$ cat config.mk
export PLATFORM = asap7
export DESIGN_NAME = joint_block_sequencer
export DESIGN_NICKNAME = d
export VERILOG_FILES = /design/src/rtl/joint_block_sequencer_pkg.sv /design/src/rtl/joint_block_sequencer_lane_mux.sv /design/src/rtl/joint_block_sequencer.sv
export SDC_FILE = /design/constraint.sdc
export NUM_CORES = 1
export LEC_CHECK = 0
export BUFFER_PORTS_ARGS = -buffer_cell BUFx4_ASAP7_75t_R
export CAP_MARGIN = 30
export CORE_MARGIN = 3
export CORE_UTILIZATION = 45
export CORNER = BC
export CTS_BUF_LIST = BUFx2_ASAP7_75t_R
export DETAILED_ROUTE_END_ITERATION = 10
export PLACE_DENSITY = 0.79
export SYNTH_ARGS = -nofsm -noshare
export SYNTH_HDL_FRONTEND = slang
export SYNTH_SLANG_ARGS = --single-unit
$ cat constraint.sdc
# times in ps, capacitances in fF
create_clock -name clk -period 1502 [get_ports clk]
set_input_delay 450.6 -clock clk [delete_from_list [all_inputs] [get_ports clk]]
set_output_delay 450.6 -clock clk [all_outputs]
set_load 5 [all_outputs]
$ cat src/rtl/joint_block_sequencer_pkg.sv
// Shared constants for the joint block sequencer: FSM encoding, default
// sync word and lane width, and the saturating overrun helper.
package joint_block_sequencer_pkg;

  localparam logic [1:0] ST_IDLE    = 2'd0;
  localparam logic [1:0] ST_CAPTURE = 2'd1;
  localparam logic [1:0] ST_HOLD    = 2'd2;
  localparam logic [1:0] ST_EMIT    = 2'd3;

  localparam logic [15:0] SYNC_WORD_DEF = 16'hAAAA;
  localparam int          LW_DEF        = 38;
  localparam logic [7:0]  OVR_SAT       = 8'hFF;

  function automatic logic [7:0] sat_inc8(input logic [7:0] v);
    if (v == OVR_SAT) begin
      sat_inc8 = OVR_SAT;
    end else begin
      sat_inc8 = v + 8'd1;
    end
  endfunction

endpackage

$ cat src/rtl/joint_block_sequencer_lane_mux.sv
// Registered NLANE:1 selection of one word pair from the snapshot; the
// output holds whenever load_i is low.
module joint_lane_mux
  import joint_block_sequencer_pkg::*;
#(
  parameter int NLANE = 4,
  parameter int LW    = LW_DEF,
  localparam int SW   = $clog2(NLANE)
) (
  input  logic                clk,
  input  logic                rst,
  input  logic [NLANE*LW-1:0] snap0_i,
  input  logic [NLANE*LW-1:0] snap1_i,
  input  logic [SW-1:0]       sel_i,
  input  logic                load_i,
  output logic [LW-1:0]       out0_o,
  output logic [LW-1:0]       out1_o
);

  logic [LW-1:0] out0_q, out0_d;
  logic [LW-1:0] out1_q, out1_d;

  // Pick the selected lane on load, otherwise hold the presented pair.
  always_comb begin
    out0_d = out0_q;
    out1_d = out1_q;
    if (load_i) begin
      out0_d = snap0_i[int'(sel_i) * LW +: LW];
      out1_d = snap1_i[int'(sel_i) * LW +: LW];
    end else begin
      out0_d = out0_q;
      out1_d = out1_q;
    end
  end

  // Output pair register.
  always_ff @(posedge clk or posedge rst) begin
    if (rst) begin
      out0_q <= '0;
      out1_q <= '0;
    end else begin
      out0_q <= out0_d;
      out1_q <= out1_d;
    end
  end

  assign out0_o = out0_q;
  assign out1_o = out1_q;

endmodule

$ cat src/rtl/joint_block_sequencer.sv
// Frame sequencer: waits for the sync header, snapshots all lane pairs,
// holds for HOLD_CYC cycles, then emits lanes in order under valid/ready.
module joint_block_sequencer
  import joint_block_sequencer_pkg::*;
#(
  parameter logic [15:0] SYNC_WORD = SYNC_WORD_DEF,
  parameter int          NLANE     = 4,
  parameter int          HOLD_CYC  = 1,
  parameter int          LW        = LW_DEF,
  localparam int         LANE_W    = $clog2(NLANE)
) (
  input  logic                clk,
  input  logic                rst,
  input  logic [15:0]         array_header,
  input  logic [NLANE*LW-1:0] array_in0,
  input  logic [NLANE*LW-1:0] array_in1,
  input  logic                out_ready,
  output logic [LW-1:0]       array_out0,
  output logic [LW-1:0]       array_out1,
  output logic                out_valid,
  output logic [LANE_W-1:0]   out_lane,
  output logic                busy,
  output logic                frame_done,
  output logic [7:0]          overrun_cnt
);

  localparam logic [3:0]        HOLD_LOAD = (HOLD_CYC > 0) ? 4'(HOLD_CYC - 1) : 4'd0;
  localparam logic [LANE_W-1:0] LAST_LANE = LANE_W'(NLANE - 1);

  logic [1:0]          state_q, state_d;
  logic [3:0]          hold_q, hold_d;
  logic [LANE_W-1:0]   lane_q, lane_d;
  logic                valid_q, valid_d;
  logic                busy_q, busy_d;
  logic                done_q, done_d;
  logic [7:0]          ovr_q, ovr_d;
  logic [NLANE*LW-1:0] snap0_q, snap0_d;
  logic [NLANE*LW-1:0] snap1_q, snap1_d;

  logic                hdr_match_s;
  logic                accept_s;
  logic                last_s;
  logic                mux_load_s;
  logic [LANE_W-1:0]   mux_sel_s;
  logic [LANE_W-1:0]   lane_inc_s;

  assign hdr_match_s = (array_header == SYNC_WORD);
  assign accept_s    = valid_q & out_ready;
  assign last_s      = (lane_q == LAST_LANE);
  assign lane_inc_s  = lane_q + LANE_W'(1);

  // Next-state logic for the frame FSM, lane counter and overrun counter.
  always_comb begin
    state_d    = state_q;
    hold_d     = hold_q;
    lane_d     = lane_q;
    valid_d    = valid_q;
    done_d     = 1'b0;
    snap0_d    = snap0_q;
    snap1_d    = snap1_q;
    mux_load_s = 1'b0;
    mux_sel_s  = lane_q;

    // Headers seen mid-frame are only counted, never acted upon.
    if (hdr_match_s && (state_q != ST_IDLE)) begin
      ovr_d = sat_inc8(ovr_q);
    end else begin
      ovr_d = ovr_q;
    end

    case (state_q)
      ST_IDLE: begin
        if (hdr_match_s) begin
          state_d = ST_CAPTURE;
        end else begin
          state_d = ST_IDLE;
        end
      end
      ST_CAPTURE: begin
        snap0_d = array_in0;
        snap1_d = array_in1;
        if (HOLD_CYC == 0) begin
          state_d = ST_EMIT;
        end else begin
          state_d = ST_HOLD;
          hold_d  = HOLD_LOAD;
        end
      end
      ST_HOLD: begin
        if (hold_q == 4'd0) begin
          state_d = ST_EMIT;
        end else begin
          hold_d = hold_q - 4'd1;
        end
      end
      ST_EMIT: begin
        // The first EMIT cycle loads lane 0 into the output register.
        if (!valid_q) begin
          mux_load_s = 1'b1;
          mux_sel_s  = '0;
          lane_d     = '0;
          valid_d    = 1'b1;
        end else if (accept_s) begin
          if (last_s) begin
            valid_d = 1'b0;
            done_d  = 1'b1;
            state_d = ST_IDLE;
          end else begin
            lane_d     = lane_inc_s;
            mux_load_s = 1'b1;
            mux_sel_s  = lane_inc_s;
          end
        end else begin
          lane_d = lane_q;
        end
      end
      default: begin
        state_d = ST_IDLE;
      end
    endcase

    busy_d = (state_d != ST_IDLE);
  end

  // Frame state, counters and status outputs.
  always_ff @(posedge clk or posedge rst) begin
    if (rst) begin
      state_q <= ST_IDLE;
      hold_q  <= 4'd0;
      lane_q  <= '0;
      valid_q <= 1'b0;
      busy_q  <= 1'b0;
      done_q  <= 1'b0;
      ovr_q   <= 8'd0;
      snap0_q <= '0;
      snap1_q <= '0;
    end else begin
      state_q <= state_d;
      hold_q  <= hold_d;
      lane_q  <= lane_d;
      valid_q <= valid_d;
      busy_q  <= busy_d;
      done_q  <= done_d;
      ovr_q   <= ovr_d;
      snap0_q <= snap0_d;
      snap1_q <= snap1_d;
    end
  end

  joint_lane_mux #(
    .NLANE (NLANE),
    .LW    (LW)
  ) u_lane_mux (
    .clk     (clk),
    .rst     (rst),
    .snap0_i (snap0_q),
    .snap1_i (snap1_q),
    .sel_i   (mux_sel_s),
    .load_i  (mux_load_s),
    .out0_o  (array_out0),
    .out1_o  (array_out1)
  );

  assign out_valid   = valid_q;
  assign out_lane    = lane_q;
  assign busy        = busy_q;
  assign frame_done  = done_q;
  assign overrun_cnt = ovr_q;

endmodule

; ---- Word level (Yosys, flattened, before mapping)
; Index checks and enable logic that the tools add are counted.
[word_totals]
ff_bits = 399
inputBits = 323
out_inout_bits = 89
word_cells = 55
[op_classes]
add_sub_neg = 3
multipliers = 1
eq_ne = 7
shifts = 2
muxes = 23
bitwise_logic = 1
reduce_logical = 7
[ops]
columns = operator, count
row1 = $shiftx 152x32->38, 1
row2 = $shiftx 152x9->38, 1
row3 = $eq 16x16->1 const B, 1
row4 = $mux 2, 8
row5 = $mux 1, 11
row6 = $add 8x1->8 const B, 1
row7 = $eq 8x8->1 const B, 1
row8 = $mux 8, 1
row9 = $pmux 2 s4, 1
row10 = $pmux 4 s2, 1
row11 = $mul 2x5->7 const B, 1
row12 = $eq 2x2->1 const B, 3
row13 = $reduce_bool 2->1, 3
row14 = $logic_not 4->1, 1
row15 = $mux 4, 1
row16 = $sub 4x1->4 const B, 1
row17 = $add 2x1->2 const B, 1
row18 = $eq 2x1->1 const B, 1
row19 = $logic_not 2->1, 1
row20 = $ne 2x2->1 const B, 1
row21 = $reduce_and 2->1, 1
row22 = $and 1x1->1, 1
row23 = $logic_and 1x1->1, 1

; ---- Longest topological paths before layout
; Gate-level depths: netlist of the first run.
[logic_depth]
depth_word = 7
ltp_mapped = 9

; ---- Modules after synthesis
; From an unflattened synthesis of the first run, not the netlist that was laid out.
[hier_totals]
hier_cells = 2186
hier_area_um2 = 300.654
[by_module_without_submodules]
columns = mod, instances, cells_per_inst, area_per_inst_um2, seq_area_each_um2
row1 = joint_block_sequencer, 1, 1439, 211.323, 122.443
row2 = joint_lane_mux, 1, 747, 89.332, 28.810

; ---- Least setup slack after synthesis of the first run
; No wires, ideal clock.
[synth_timing]
kind = in2reg
from = in out_ready
to = reg u_lane_mux.out0_q[0] (netlist: u_lane_mux.out0_o[0])
setup_time_ps = 15.3
t_arrival_ps = 586.6
t_required_ps = 1486.7
setup_slack_ps = 900.1
cell_stages = 7
n_path_buf = 2
path_cell_list = INVx1 -> OA31x2 -> BUFx2 -> BUFx2 -> OA211x2 -> AO21x1 -> AOI221x1
[synth_via]
elab_chain_len = 6
elab_cells_between_ends = 9
[synth_lines]
columns = element, line_no
row1 = start: declaration, joint_block_sequencer.sv:17  ; input logic out_ready,
row2 = $and 1x1->1 *, joint_block_sequencer.sv:48  ; assign accept_s = valid_q & out_ready;
row3 = $mux 2, joint_block_sequencer.sv:103  ; end else if (accept_s) begin
row4 = $mux 2 (2 in series), --
row5 = $mul 2x5->7, joint_block_sequencer_lane_mux.sv:28  ; out0_d = snap0_i[int'(sel_i) * LW +: LW];
row6 = $shiftx 152x9->38, joint_block_sequencer_lane_mux.sv:28
row7 = end signal: assignment, joint_block_sequencer_lane_mux.sv:42  ; out0_q <= out0_d;
row8 = end: declaration, joint_block_sequencer_lane_mux.sv:20  ; logic [LW-1:0] out0_q, out0_d;
; Mark *: on every way between the ends. The rest lies on a longest branch, timed or not.
; A chain may end at the register's enable or synchronous reset.

; ---- Worst setup path after layout of the first run
[layout_timing]
from = in out_ready
to = reg u_lane_mux.out1_q[32] (netlist: u_lane_mux.out1_o[32])
[layout_via]
elab_chain_len = 6
elab_cells_between_ends = 9
[layout_lines]
columns = element, line_no
row1 = $and 1x1->1 *, joint_block_sequencer.sv:48
row2 = $mux 2, joint_block_sequencer.sv:103
row3 = $mux 2 (2 in series), --
row4 = $mul 2x5->7, joint_block_sequencer_lane_mux.sv:29  ; out1_d = snap1_i[int'(sel_i) * LW +: LW];
row5 = $shiftx 152x32->38, joint_block_sequencer_lane_mux.sv:29
row6 = end signal: assignment, joint_block_sequencer_lane_mux.sv:43  ; out1_q <= out1_d;
row7 = end: declaration, joint_block_sequencer_lane_mux.sv:21  ; logic [LW-1:0] out1_q, out1_d;
; Marked as above.

==> results of run 1 <==
[worst paths after layout]
kind	slack (ps)	endpoint	depth (start not counted)	from
worst max-delay path	791	u_lane_mux.out1_o[32]	6	out_ready
worst min-delay path	45	overrun_cnt[2]	1	overrun_cnt[2]
worst max register to register	1058	u_lane_mux.out0_o[3]	7	state_q[1]
worst min register to register	45	overrun_cnt[2]	1	overrun_cnt[2]
max in group asynchronous	949	snap0_q[119]	5	rst
min in group asynchronous	388	overrun_cnt[0]	3	rst
[through the flow]
step                hold slack [ps]  cells  setup WS (ps)  utilization, %  total power [W]
finish                         45.1   2820            791            56.5          0.00214
global route                   46.1   2820            793            56.5          0.00221
CTS                            44.5   2815            805            56.2          0.00213
detailed placement             44.3   2703            718            55.0          0.00190
global placement               43.0   2697            659            54.7          0.00188
floorplan                      41.6   2201            286               -          0.00176
[logic make-up after synthesis]
group	count (synthesis)	synth area share, %
AO/OA/AOI/OAI	710	28.0
XOR/XNOR	1	0.0558
buffers and inverters	267	6.17
flip-flops	399	52.6
other	1	0.0152
AND/OR/NAND/NOR	425	13.2
[layout make-up]
type                    instances  area share [%]
well taps                     231            1.90
flip-flops and latches        399            42.7
repair buffers                438            13.3
clock buffers                  99            2.04
tie cells                     399            4.93
inverters                     105            1.32
clock inverters                13           0.235
multi-input cells            1136            33.5
[critical path, delay by kind of cell]
| kind | cells | cell delay (ps) |
|---|---|---|
| AOI/OAI and AO/OA | 4 | 184 |
| buffers and inverters | 2 | 68 |
[layer usage]
| layer | GRT usage [%] | up-vias |
|---|---|---|
| M7 | 0 | - |
| M6 | 0 | 0 |
| M5 | 4.85 | 10 |
| M4 | 5.86 | 336 |
| M3 | 17.1 | 1674 |
| M2 | 20.2 | 11700 |
| M1 | - | 7345 |
[state kept, by name, summed over array words and instances, names as in the netlist]
name	flops
snap0_q	152
snap1_q	152
u_lane_mux.out0_o	38
u_lane_mux.out1_o	38
overrun_cnt	8
hold_q	4
out_lane	2
state_q	2
busy	1
frame_done	1
out_valid	1
[placed cells by master (no fill, tap or decap), types with 3 or more instances in the layout]
cell,netlist,final
AND2x2,79,79
AND4x1,4,4
AO21x1,161,159
AOI221x1,76,76
BUFx16f,0,11
BUFx2,144,99
BUFx3,10,11
BUFx4,0,411
BUFx6f,3,5
DFFASRHQNx1,399,399
INVx1,103,101
INVx2,2,13
NAND2x1,309,308
NOR2x1,5,5
OA211x2,152,152
OA21x2,309,309
OAI21x1,3,3
OR2x2,5,5
OR3x1,3,3
OR4x1,9,9
OR5x1,3,3
TIEHIx1,1,399
[power groups by stage]
stage               Sequential (W)  Combinational, W  Clock [W]
floorplan                 0.000827          0.000935          0
global placement          0.000828           0.00105          0
detailed placement        0.000829           0.00107          0
CTS                       0.000818           0.00107   0.000239
global route              0.000828           0.00113   0.000255
finish                    0.000819           0.00108   0.000238
==> run summary, run 1 <==
Total Nets Final -> 2874
Reg clk slew, reported paths -> 18 ps
CP max FO -> 75
Post-CTS Resized -> 0
hold buffers post-CTS -> 0
area of the mapped netlist -> 288 sq um
ys async rst share -> 100%
Comb pwr share -> 50.6%
multi-input logic area -> 119 sq um
Setup TNS -> 0 ps
CP Class -> in2reg
top_reg_cell synth -> DFFASRHQNx1
Die Y -> 31.3 um
vias -> 21000
Skew-Pair Late Insertion Delay -> 81 ps
Synth-to-Final Area Change -> 23.1%
CTS tree -> built
relative slew slack -> 1.67%
per-cell routed wire length -> 2.87 um
Pleak -> 178 nW
grt ovf -> 0
max-cap violations -> 0
M2 wire length -> 2520 um
CP required -> 1560 ps
run status -> finished, final reports clean
share of cells above drive strength 1 -> 42.8%
CTS buffer count -> 72
critical path arrival -> 769 ps
Max clock buf depth -> 3
Total Die Area -> 978 sq um
Row Count -> 92
DP Area -> 344 sq um
Final Hold Viols -> 0
M4 WL -> 1380 um
pwr dens -> 6050 mW/mm^2
net switching fraction of the power -> 36.9%
Net Sw Power -> 0.000791 W
fillers -> 3083
Antenna Violating Nets Remaining -> 0
sequential share of power -> 38.3%
Clock Sinks -> 399
CP max-delay cell -> OAI21x1
yosys warns -> 1
vias per inst -> 7.45
WL final -> 8080 um
IR drop worst, VDD -> 2130 uV
Final Setup Violations -> 0
fin crit period -> 711 ps
port bufs -> 411
HPWL Detailed -> 5720 um
Yosys reg bits -> 399
# diodes -> 0
postcts setup bufs -> 0
wire length on M3 -> 3480 um
DIE WIDTH -> 31.3 um
largest area contributor in the netlist -> DFFASRHQNx1
Avg Inst Size Synth -> 0.159 sq um
Top Ports -> 412
fmax -> 1.41 GHz
drt drc -> 0
Max stage delay on crit path -> 81 ps
Clock Skew -> 7.81 ps
DR pass1 iterations -> 4
Synth Instances -> 1803
Tcrit/Tclk final -> 47.3%
All-Layer GR Usage -> 9.63%
most common cell in the netlist -> DFFASRHQNx1
Cell Int Power -> 0.00135 W
core area -> 626 sq um
area share of the largest cell type after synthesis -> 52.6%
Clock H-tree levels -> 3
Max Slew Vio Count -> 0
Iteration-0 DRC Markers -> 639
crit path capture type -> flip-flop
min-delay worst type -> reg2reg
Final Cell Area -> 354 sq um
Root Driver -> BUFx2
clock share of power -> 11.1%
Slew @ Worst Pin -> 315 ps
largest net degree at the start of global routing -> 160
top post-synthesis cells by count -> DFFASRHQNx1, NAND2x1, OA21x2
post-synth cell types -> 34
startpoint types -> input pin
leading post-synthesis cells by cell area -> DFFASRHQNx1, OA21x2, NAND2x1, OA211x2, AOI221x1
unrepaired setup endpoints after global routing -> no
worst-path cell chain -> BUFx4 > AO21x2 > OAI21x1 > BUFx3 > AO21x1 > AOI221x1
total area of sequential cells -> 151 sq um
Starting Density -> 45.9%
RePlAce Congestion -> 0.559
first-pass GRT wire length -> 11800 um
sequential area share after synthesis -> 52.6%
vias in the first global route -> 19100
Note: power is estimated with default switching activity, not from simulation.
==> inputs of run 2 (changes only) <==
--- a/config.mk
+++ b/config.mk
@@ -5,6 +5,7 @@
 export SDC_FILE = /design/constraint.sdc
 export NUM_CORES = 1
 export LEC_CHECK = 0
+export ABC_AREA = 1
 export BUFFER_PORTS_ARGS = -buffer_cell BUFx4_ASAP7_75t_R
 export CAP_MARGIN = 30
 export CORE_MARGIN = 3
@@ -12,7 +13,7 @@
 export CORNER = BC
 export CTS_BUF_LIST = BUFx2_ASAP7_75t_R
 export DETAILED_ROUTE_END_ITERATION = 10
-export PLACE_DENSITY = 0.79
+export PLACE_DENSITY = 0.81
 export SYNTH_ARGS = -nofsm -noshare
 export SYNTH_HDL_FRONTEND = slang
 export SYNTH_SLANG_ARGS = --single-unit
==> constraint.sdc (replaced) <==
# times in ps, capacitances in fF
create_clock -name clk -period 634 [get_ports clk]
set_input_delay 190.2 -clock clk [delete_from_list [all_inputs] [get_ports clk]]
set_output_delay 190.2 -clock clk [all_outputs]
set_load 5 [all_outputs]
==> run summary, run 2 <==
WL final -> 8120 um
pwr dens -> 14900 mW/mm^2
critical path arrival -> 473 ps
Cell Int Power -> 0.00305 W
min-delay worst type -> reg2reg
Slew @ Worst Pin -> 334 ps
first-pass GRT wire length -> 12100 um
CTS tree -> built
Post-CTS Resized -> 0
share of cells above drive strength 1 -> 22.9%
drt drc -> 0
fmax -> 2.49 GHz
Root Driver -> BUFx2
vias per inst -> 6.87
Total Die Area -> 0.00102 sq mm
startpoint types -> input pin
Max Slew Vio Count -> 31
Antenna Violating Nets Remaining -> 0
unrepaired setup endpoints after global routing -> no
grt ovf -> 0
r2r startpoint -> state_q[0]
M3 usage -> 17.1%
All-Layer GR Usage -> 9.32%
largest area contributor in the netlist -> DFFASRHQNx1
Starting Density -> 45.6%
Max clock buf depth -> 3
# diodes -> 0
Total Nets Final -> 3199
DP Area -> 363 sq um
Avg Inst Size Synth -> 0.144 sq um
clock share of power -> 10.8%
CP required -> 705 ps
DR pass1 iterations -> 4
CP max FO -> 76
M2 wire length -> 2450 um
Final Cell Area -> 373 sq um
Reg clk slew, reported paths -> 18 ps
Pleak -> 170 nW
DIE WIDTH -> 32.0 um
area of the mapped netlist -> 303 sq um
Synth-to-Final Area Change -> 22.9%
Skew-Pair Late Insertion Delay -> 80 ps
top_reg_cell synth -> DFFASRHQNx1
global routing usage on M2 -> 18.4%
vias -> 21800
IR drop worst, VDD -> 6440 uV
Final Setup Violations -> 0
hold buffers post-CTS -> 0
RePlAce Congestion -> 0.574
GRT busiest layer -> M2
Top Ports -> 412
Die Y -> 32.0 um
Iteration-0 DRC Markers -> 639
Critical R2R Capture -> u_lane_mux.out1_o[4]
core area -> 665 sq um
M4 Use GR -> 4.47%
Clock H-tree levels -> 3
fin util -> 56.0%
Hold Path Sink -> overrun_cnt[7]
fin crit period -> 402 ps
M4 WL -> 1120 um
commonest non-fill, non-tap cell in the layout -> NOR2x1
Row Count -> 95
fillers -> 3250
min-delay src -> overrun_cnt[7]
crit path capture type -> flip-flop
postcts setup bufs -> 0
leading post-synthesis cells by cell area -> DFFASRHQNx1, NOR2x1, AOI21x1, AO21x1, OAI21x1
net switching fraction of the power -> 45.1%
biggest regs -> snap0_q x152, snap1_q x152
CTS buffer count -> 73
Reg2Reg Setup Slack -> 263 ps
most common cell in the netlist -> NOR2x1
post-synth cell types -> 23
Tcrit/Tclk final -> 63.4%
relative slew slack -> -4.33%
largest net degree at the start of global routing -> 111
wire length on M3 -> 3660 um
max-cap violations -> 0
Yosys reg bits -> 399
top post-synthesis cells by count -> NOR2x1, DFFASRHQNx1, AO21x1
commonest cells after routing, fill and taps aside -> NOR2x1, BUFx4, DFFASRHQNx1, TIEHIx1, AO21x1
Comb pwr share -> 56.1%
Clock Skew -> 7.05 ps
yosys warns -> 1
Setup TNS -> 0 ps
CP Class -> in2reg
sequential area share after synthesis -> 49.9%
Net Sw Power -> 0.00251 W
ys async rst share -> 100%
area share of the largest cell type after synthesis -> 49.9%
Hold Crit Depth -> 1
run status -> complete, but fails checks
Final Hold Viols -> 0
HPWL Detailed -> 6090 um
failing checks -> slew limit
vias in the first global route -> 20500
reg2reg path depth -> 9
per-cell routed wire length -> 2.56 um
port bufs -> 411
sequential share of power -> 33.2%
Clock Sinks -> 399
Synth Instances -> 2104
[run 2: final cells by class]
class | count | area [sq um] | area share (%)
clock buffers | 108 | 7.87 | 2.11
clock inverters | 20 | 1.22 | 0.329
inverters | 178 | 7.89 | 2.12
multi-input cells | 1374 | 133 | 35.7
flip-flops and latches | 399 | 151 | 40.6
well taps | 238 | 6.94 | 1.86
tie cells | 399 | 17.5 | 4.68
repair buffers | 451 | 47.0 | 12.6
[run 2: how the worst max path moves through the flow]
stage	start	to	cells after the start
2_1_floorplan	rst	busy	1
3_3_place_gp	out_ready	u_lane_mux.out0_o[16]	9
3_5_place_dp	out_ready	u_lane_mux.out1_o[28]	10
4_1_cts	out_valid	out_valid	2
5_1_grt	out_ready	u_lane_mux.out1_o[7]	8
6_report	out_ready	u_lane_mux.out1_o[4]	8
[run 2: critical path, cell delays in order]
cell and delay [ps]:
BUFx4 20, AOI21x1 13, NOR2x2 24, NAND2x2 19, BUFx6f 33, NOR2x1 39, OAI21x1 18, AOI21x1 10
[run 2: stage by stage]
step	cells	hold slack (ps)	total power (W)	setup WS, ps
floorplan	2502	35.9	0.00439	64.0
global placement	3035	37.4	0.00489	194
detailed placement	3037	37.6	0.00494	197
CTS	3165	37.6	0.00553	254
global route	3167	38.7	0.00575	242
finish	3167	37.8	0.00556	232
[run 2: power groups by stage]
stage,clock network (W),logic (W),registers (W)
5_1_grt,0.000638,0.00325,0.00187
2_1_floorplan,0,0.00256,0.00184
3_5_place_dp,0,0.00307,0.00186
4_1_cts,0.000602,0.00308,0.00184
3_3_place_gp,0,0.00303,0.00186
6_report,0.000598,0.00312,0.00184
[run 2: per-layer routing]
layer	vias to the layer above	share of wire, %
M5	10	11
M6	0	0
M7	-	0
M3	1512	45
M2	11900	30
M1	7908	-
M4	429	14
[run 2: kinds of logic after synthesis]
logic type / Yosys count / share of synthesized area [%]
buffers and inverters: 330 / 6.33
and+or+nand+nor: 660 / 19.2
xor gates and xnor gates: 4 / 0.212
other: 1 / 0.0144
DFF: 399 / 49.9
AOI/OAI and AO/OA: 710 / 24.4
==> inputs of run 3 (changes only) <==
--- a/config.mk
+++ b/config.mk
@@ -5,7 +5,7 @@
 export SDC_FILE = /design/constraint.sdc
 export NUM_CORES = 1
 export LEC_CHECK = 0
-export ABC_AREA = 1
+export ABC_AREA = 0
 export BUFFER_PORTS_ARGS = -buffer_cell BUFx4_ASAP7_75t_R
 export CAP_MARGIN = 30
 export CORE_MARGIN = 3
@@ -13,7 +13,7 @@
 export CORNER = BC
 export CTS_BUF_LIST = BUFx2_ASAP7_75t_R
 export DETAILED_ROUTE_END_ITERATION = 10
-export PLACE_DENSITY = 0.81
+export PLACE_DENSITY = 0.79
 export SYNTH_ARGS = -nofsm -noshare
 export SYNTH_HDL_FRONTEND = slang
 export SYNTH_SLANG_ARGS = --single-unit
==> constraint.sdc (replaced) <==
# times in ps, capacitances in fF
create_clock -name clk -period 370 [get_ports clk]
set_input_delay 111 -clock clk [delete_from_list [all_inputs] [get_ports clk]]
set_output_delay 111 -clock clk [all_outputs]
set_load 5 [all_outputs]
==> run summary, run 3 (same netlist as run 1, synthesis figures left out) <==
startpoint types -> flip-flop
Clock Sinks -> 399
Post-CTS Resized -> 0
Synth-to-Final Area Change -> 23.7%
hold buffers post-CTS -> 0
fin crit period -> 329 ps
share of cells above drive strength 1 -> 43.6%
Final Setup Violations -> 0
first-pass GRT wire length -> 11800 um
per-cell routed wire length -> 2.84 um
relative slew slack -> 32.3%
WL final -> 8100 um
Tcrit/Tclk final -> 89.0%
min-delay worst type -> in2async
Pleak -> 179 nW
CP required -> 434 ps
grt ovf -> 0
port bufs -> 411
Max Slew Vio Count -> 0
Overall Power -> 0.00874 W
fmax -> 3.04 GHz
Iteration-0 DRC Markers -> 553
All-Layer GR Usage -> 9.69%
critical path arrival -> 393 ps
pwr dens -> 24600 mW/mm^2
Final Hold Viols -> 0
Clock Skew -> 8.34 ps
CP Class -> reg2reg
vias per inst -> 7.39
CP max-delay cell -> DFFASRHQNx1
Total Die Area -> 978 sq um
worst-path cell chain -> INVx1 > NAND2x2 > BUFx24 > NAND2x1 > OA21x2
vias in the first global route -> 19300
core area -> 626 sq um
DP Area -> 347 sq um
IR drop worst, VDD -> 7330 uV
CP top delay family -> buffers and inverters
DR pass1 iterations -> 4
Slew @ Worst Pin -> 217 ps
drt drc -> 0
largest net degree at the start of global routing -> 130
Starting Density -> 45.9%
Reg clk slew, reported paths -> 20 ps
DIE WIDTH -> 31.3 um
Final Cell Area -> 356 sq um
run status -> finished, final reports clean
biggest regs -> snap0_q x152, snap1_q x152
Max clock buf depth -> 3
Top Ports -> 412
postcts setup bufs -> 0
Worst Path Buf+Inv -> 2
Skew-Pair Late Insertion Delay -> 81 ps
fillers -> 3045
Row Count -> 92
Total Nets Final -> 2903
vias -> 21100
HPWL Detailed -> 5900 um
# diodes -> 0
Root Driver -> BUFx2
Max stage delay on crit path -> 71 ps
Die Y -> 31.3 um
max-cap violations -> 0
Antenna Violating Nets Remaining -> 0
commonest non-fill, non-tap cell in the layout -> BUFx4
RePlAce Congestion -> 0.580
unrepaired setup endpoints after global routing -> no
CTS tree -> built
CTS buffer count -> 71
crit path capture type -> flip-flop
commonest cells after routing, fill and taps aside -> BUFx4, DFFASRHQNx1, TIEHIx1
CP max FO -> 109
Clock H-tree levels -> 3
Setup TNS -> 0 ps
==> run 3: cell types whose count changed in the layout (fill, tap and decap cells not counted), sizes merged, moves of 4 or more <==
| cell | previous run | this run |
|---|---|---|
| XOR2 | 4 | 0 |
| AOI21 | 307 | 1 |
| NAND2 | 99 | 309 |
| OAI21 | 91 | 3 |
| BUF | 559 | 565 |
| AO21 | 309 | 161 |
| OA21 | 1 | 309 |
| AOI221 | 0 | 76 |
| OA211 | 0 | 152 |
| INV | 198 | 125 |
| NOR2 | 470 | 7 |
| OR2 | 0 | 6 |
==> run 3: final timing paths <==
| check | startpoint | to | slack, ps | cells after the start |
|---|---|---|---|---|
| max | state_q[0] | snap1_q[95] | 41 | 5 |
| min | rst | snap1_q[141] | 44 | 2 |
| max reg2reg | state_q[0] | snap1_q[95] | 41 | 5 |
| min reg2reg | overrun_cnt[2] | overrun_cnt[2] | 45 | 1 |
| max in group asynchronous | rst | snap0_q[8] | 222 | 3 |
| min in group clk | overrun_cnt[2] | overrun_cnt[2] | 45 | 1 |
==> run 3: where the power goes <==
group          internal, W  switching, W  total, W
Combinational      0.00234       0.00210   0.00444
Clock             0.000360      0.000614  0.000975
Sequential         0.00279      0.000534   0.00332
==> run 3: routing by layer <==
layer | track usage, % | share of wire [%] | wire length, um | up-vias
M7 | 0 | 0 | 0 | -
M6 | 0 | 0 | 0 | 2
M5 | 5.00 | 8.5 | 691 | 4
M4 | 6.23 | 19 | 1510 | 340
M3 | 16.8 | 42 | 3380 | 1711
M2 | 20.3 | 31 | 2520 | 11600
M1 | - | - | - | 7409
==> run 3: layout make-up <==
cell class / count / area (sq um) / share of cell area [%]
clock inverter: 20 / 1.27 / 0.357
tap: 231 / 6.74 / 1.89
timing repair buffer: 468 / 48.5 / 13.6
clock buffer: 97 / 7.07 / 1.99
inverter: 105 / 4.74 / 1.33
multi-input combinational: 1136 / 119 / 33.4
tie: 399 / 17.5 / 4.91
sequential: 399 / 151 / 42.5
==> run 3: worst reg2reg max path, delay by kind of cell, from the launching register on <==
kind	cells	stage delay (ps)
simple gates	2	135
buf+inv	2	87
flops	1	71
compound gates	1	19
==> run 3: stage by stage <==
stage | utilization [%] | worst slack, ps | hold slack (ps) | cells
3_5_place_dp | 55.4 | 58.4 | 44.9 | 2738
6_report | 56.8 | 40.7 | 44.0 | 2855
2_1_floorplan | - | 9.35 | 41.6 | 2201
3_3_place_gp | 55.4 | 58.4 | 43.2 | 2738
4_1_cts | 56.8 | 69.5 | 38.5 | 2855
5_1_grt | 56.8 | 47.9 | 31.8 | 2855
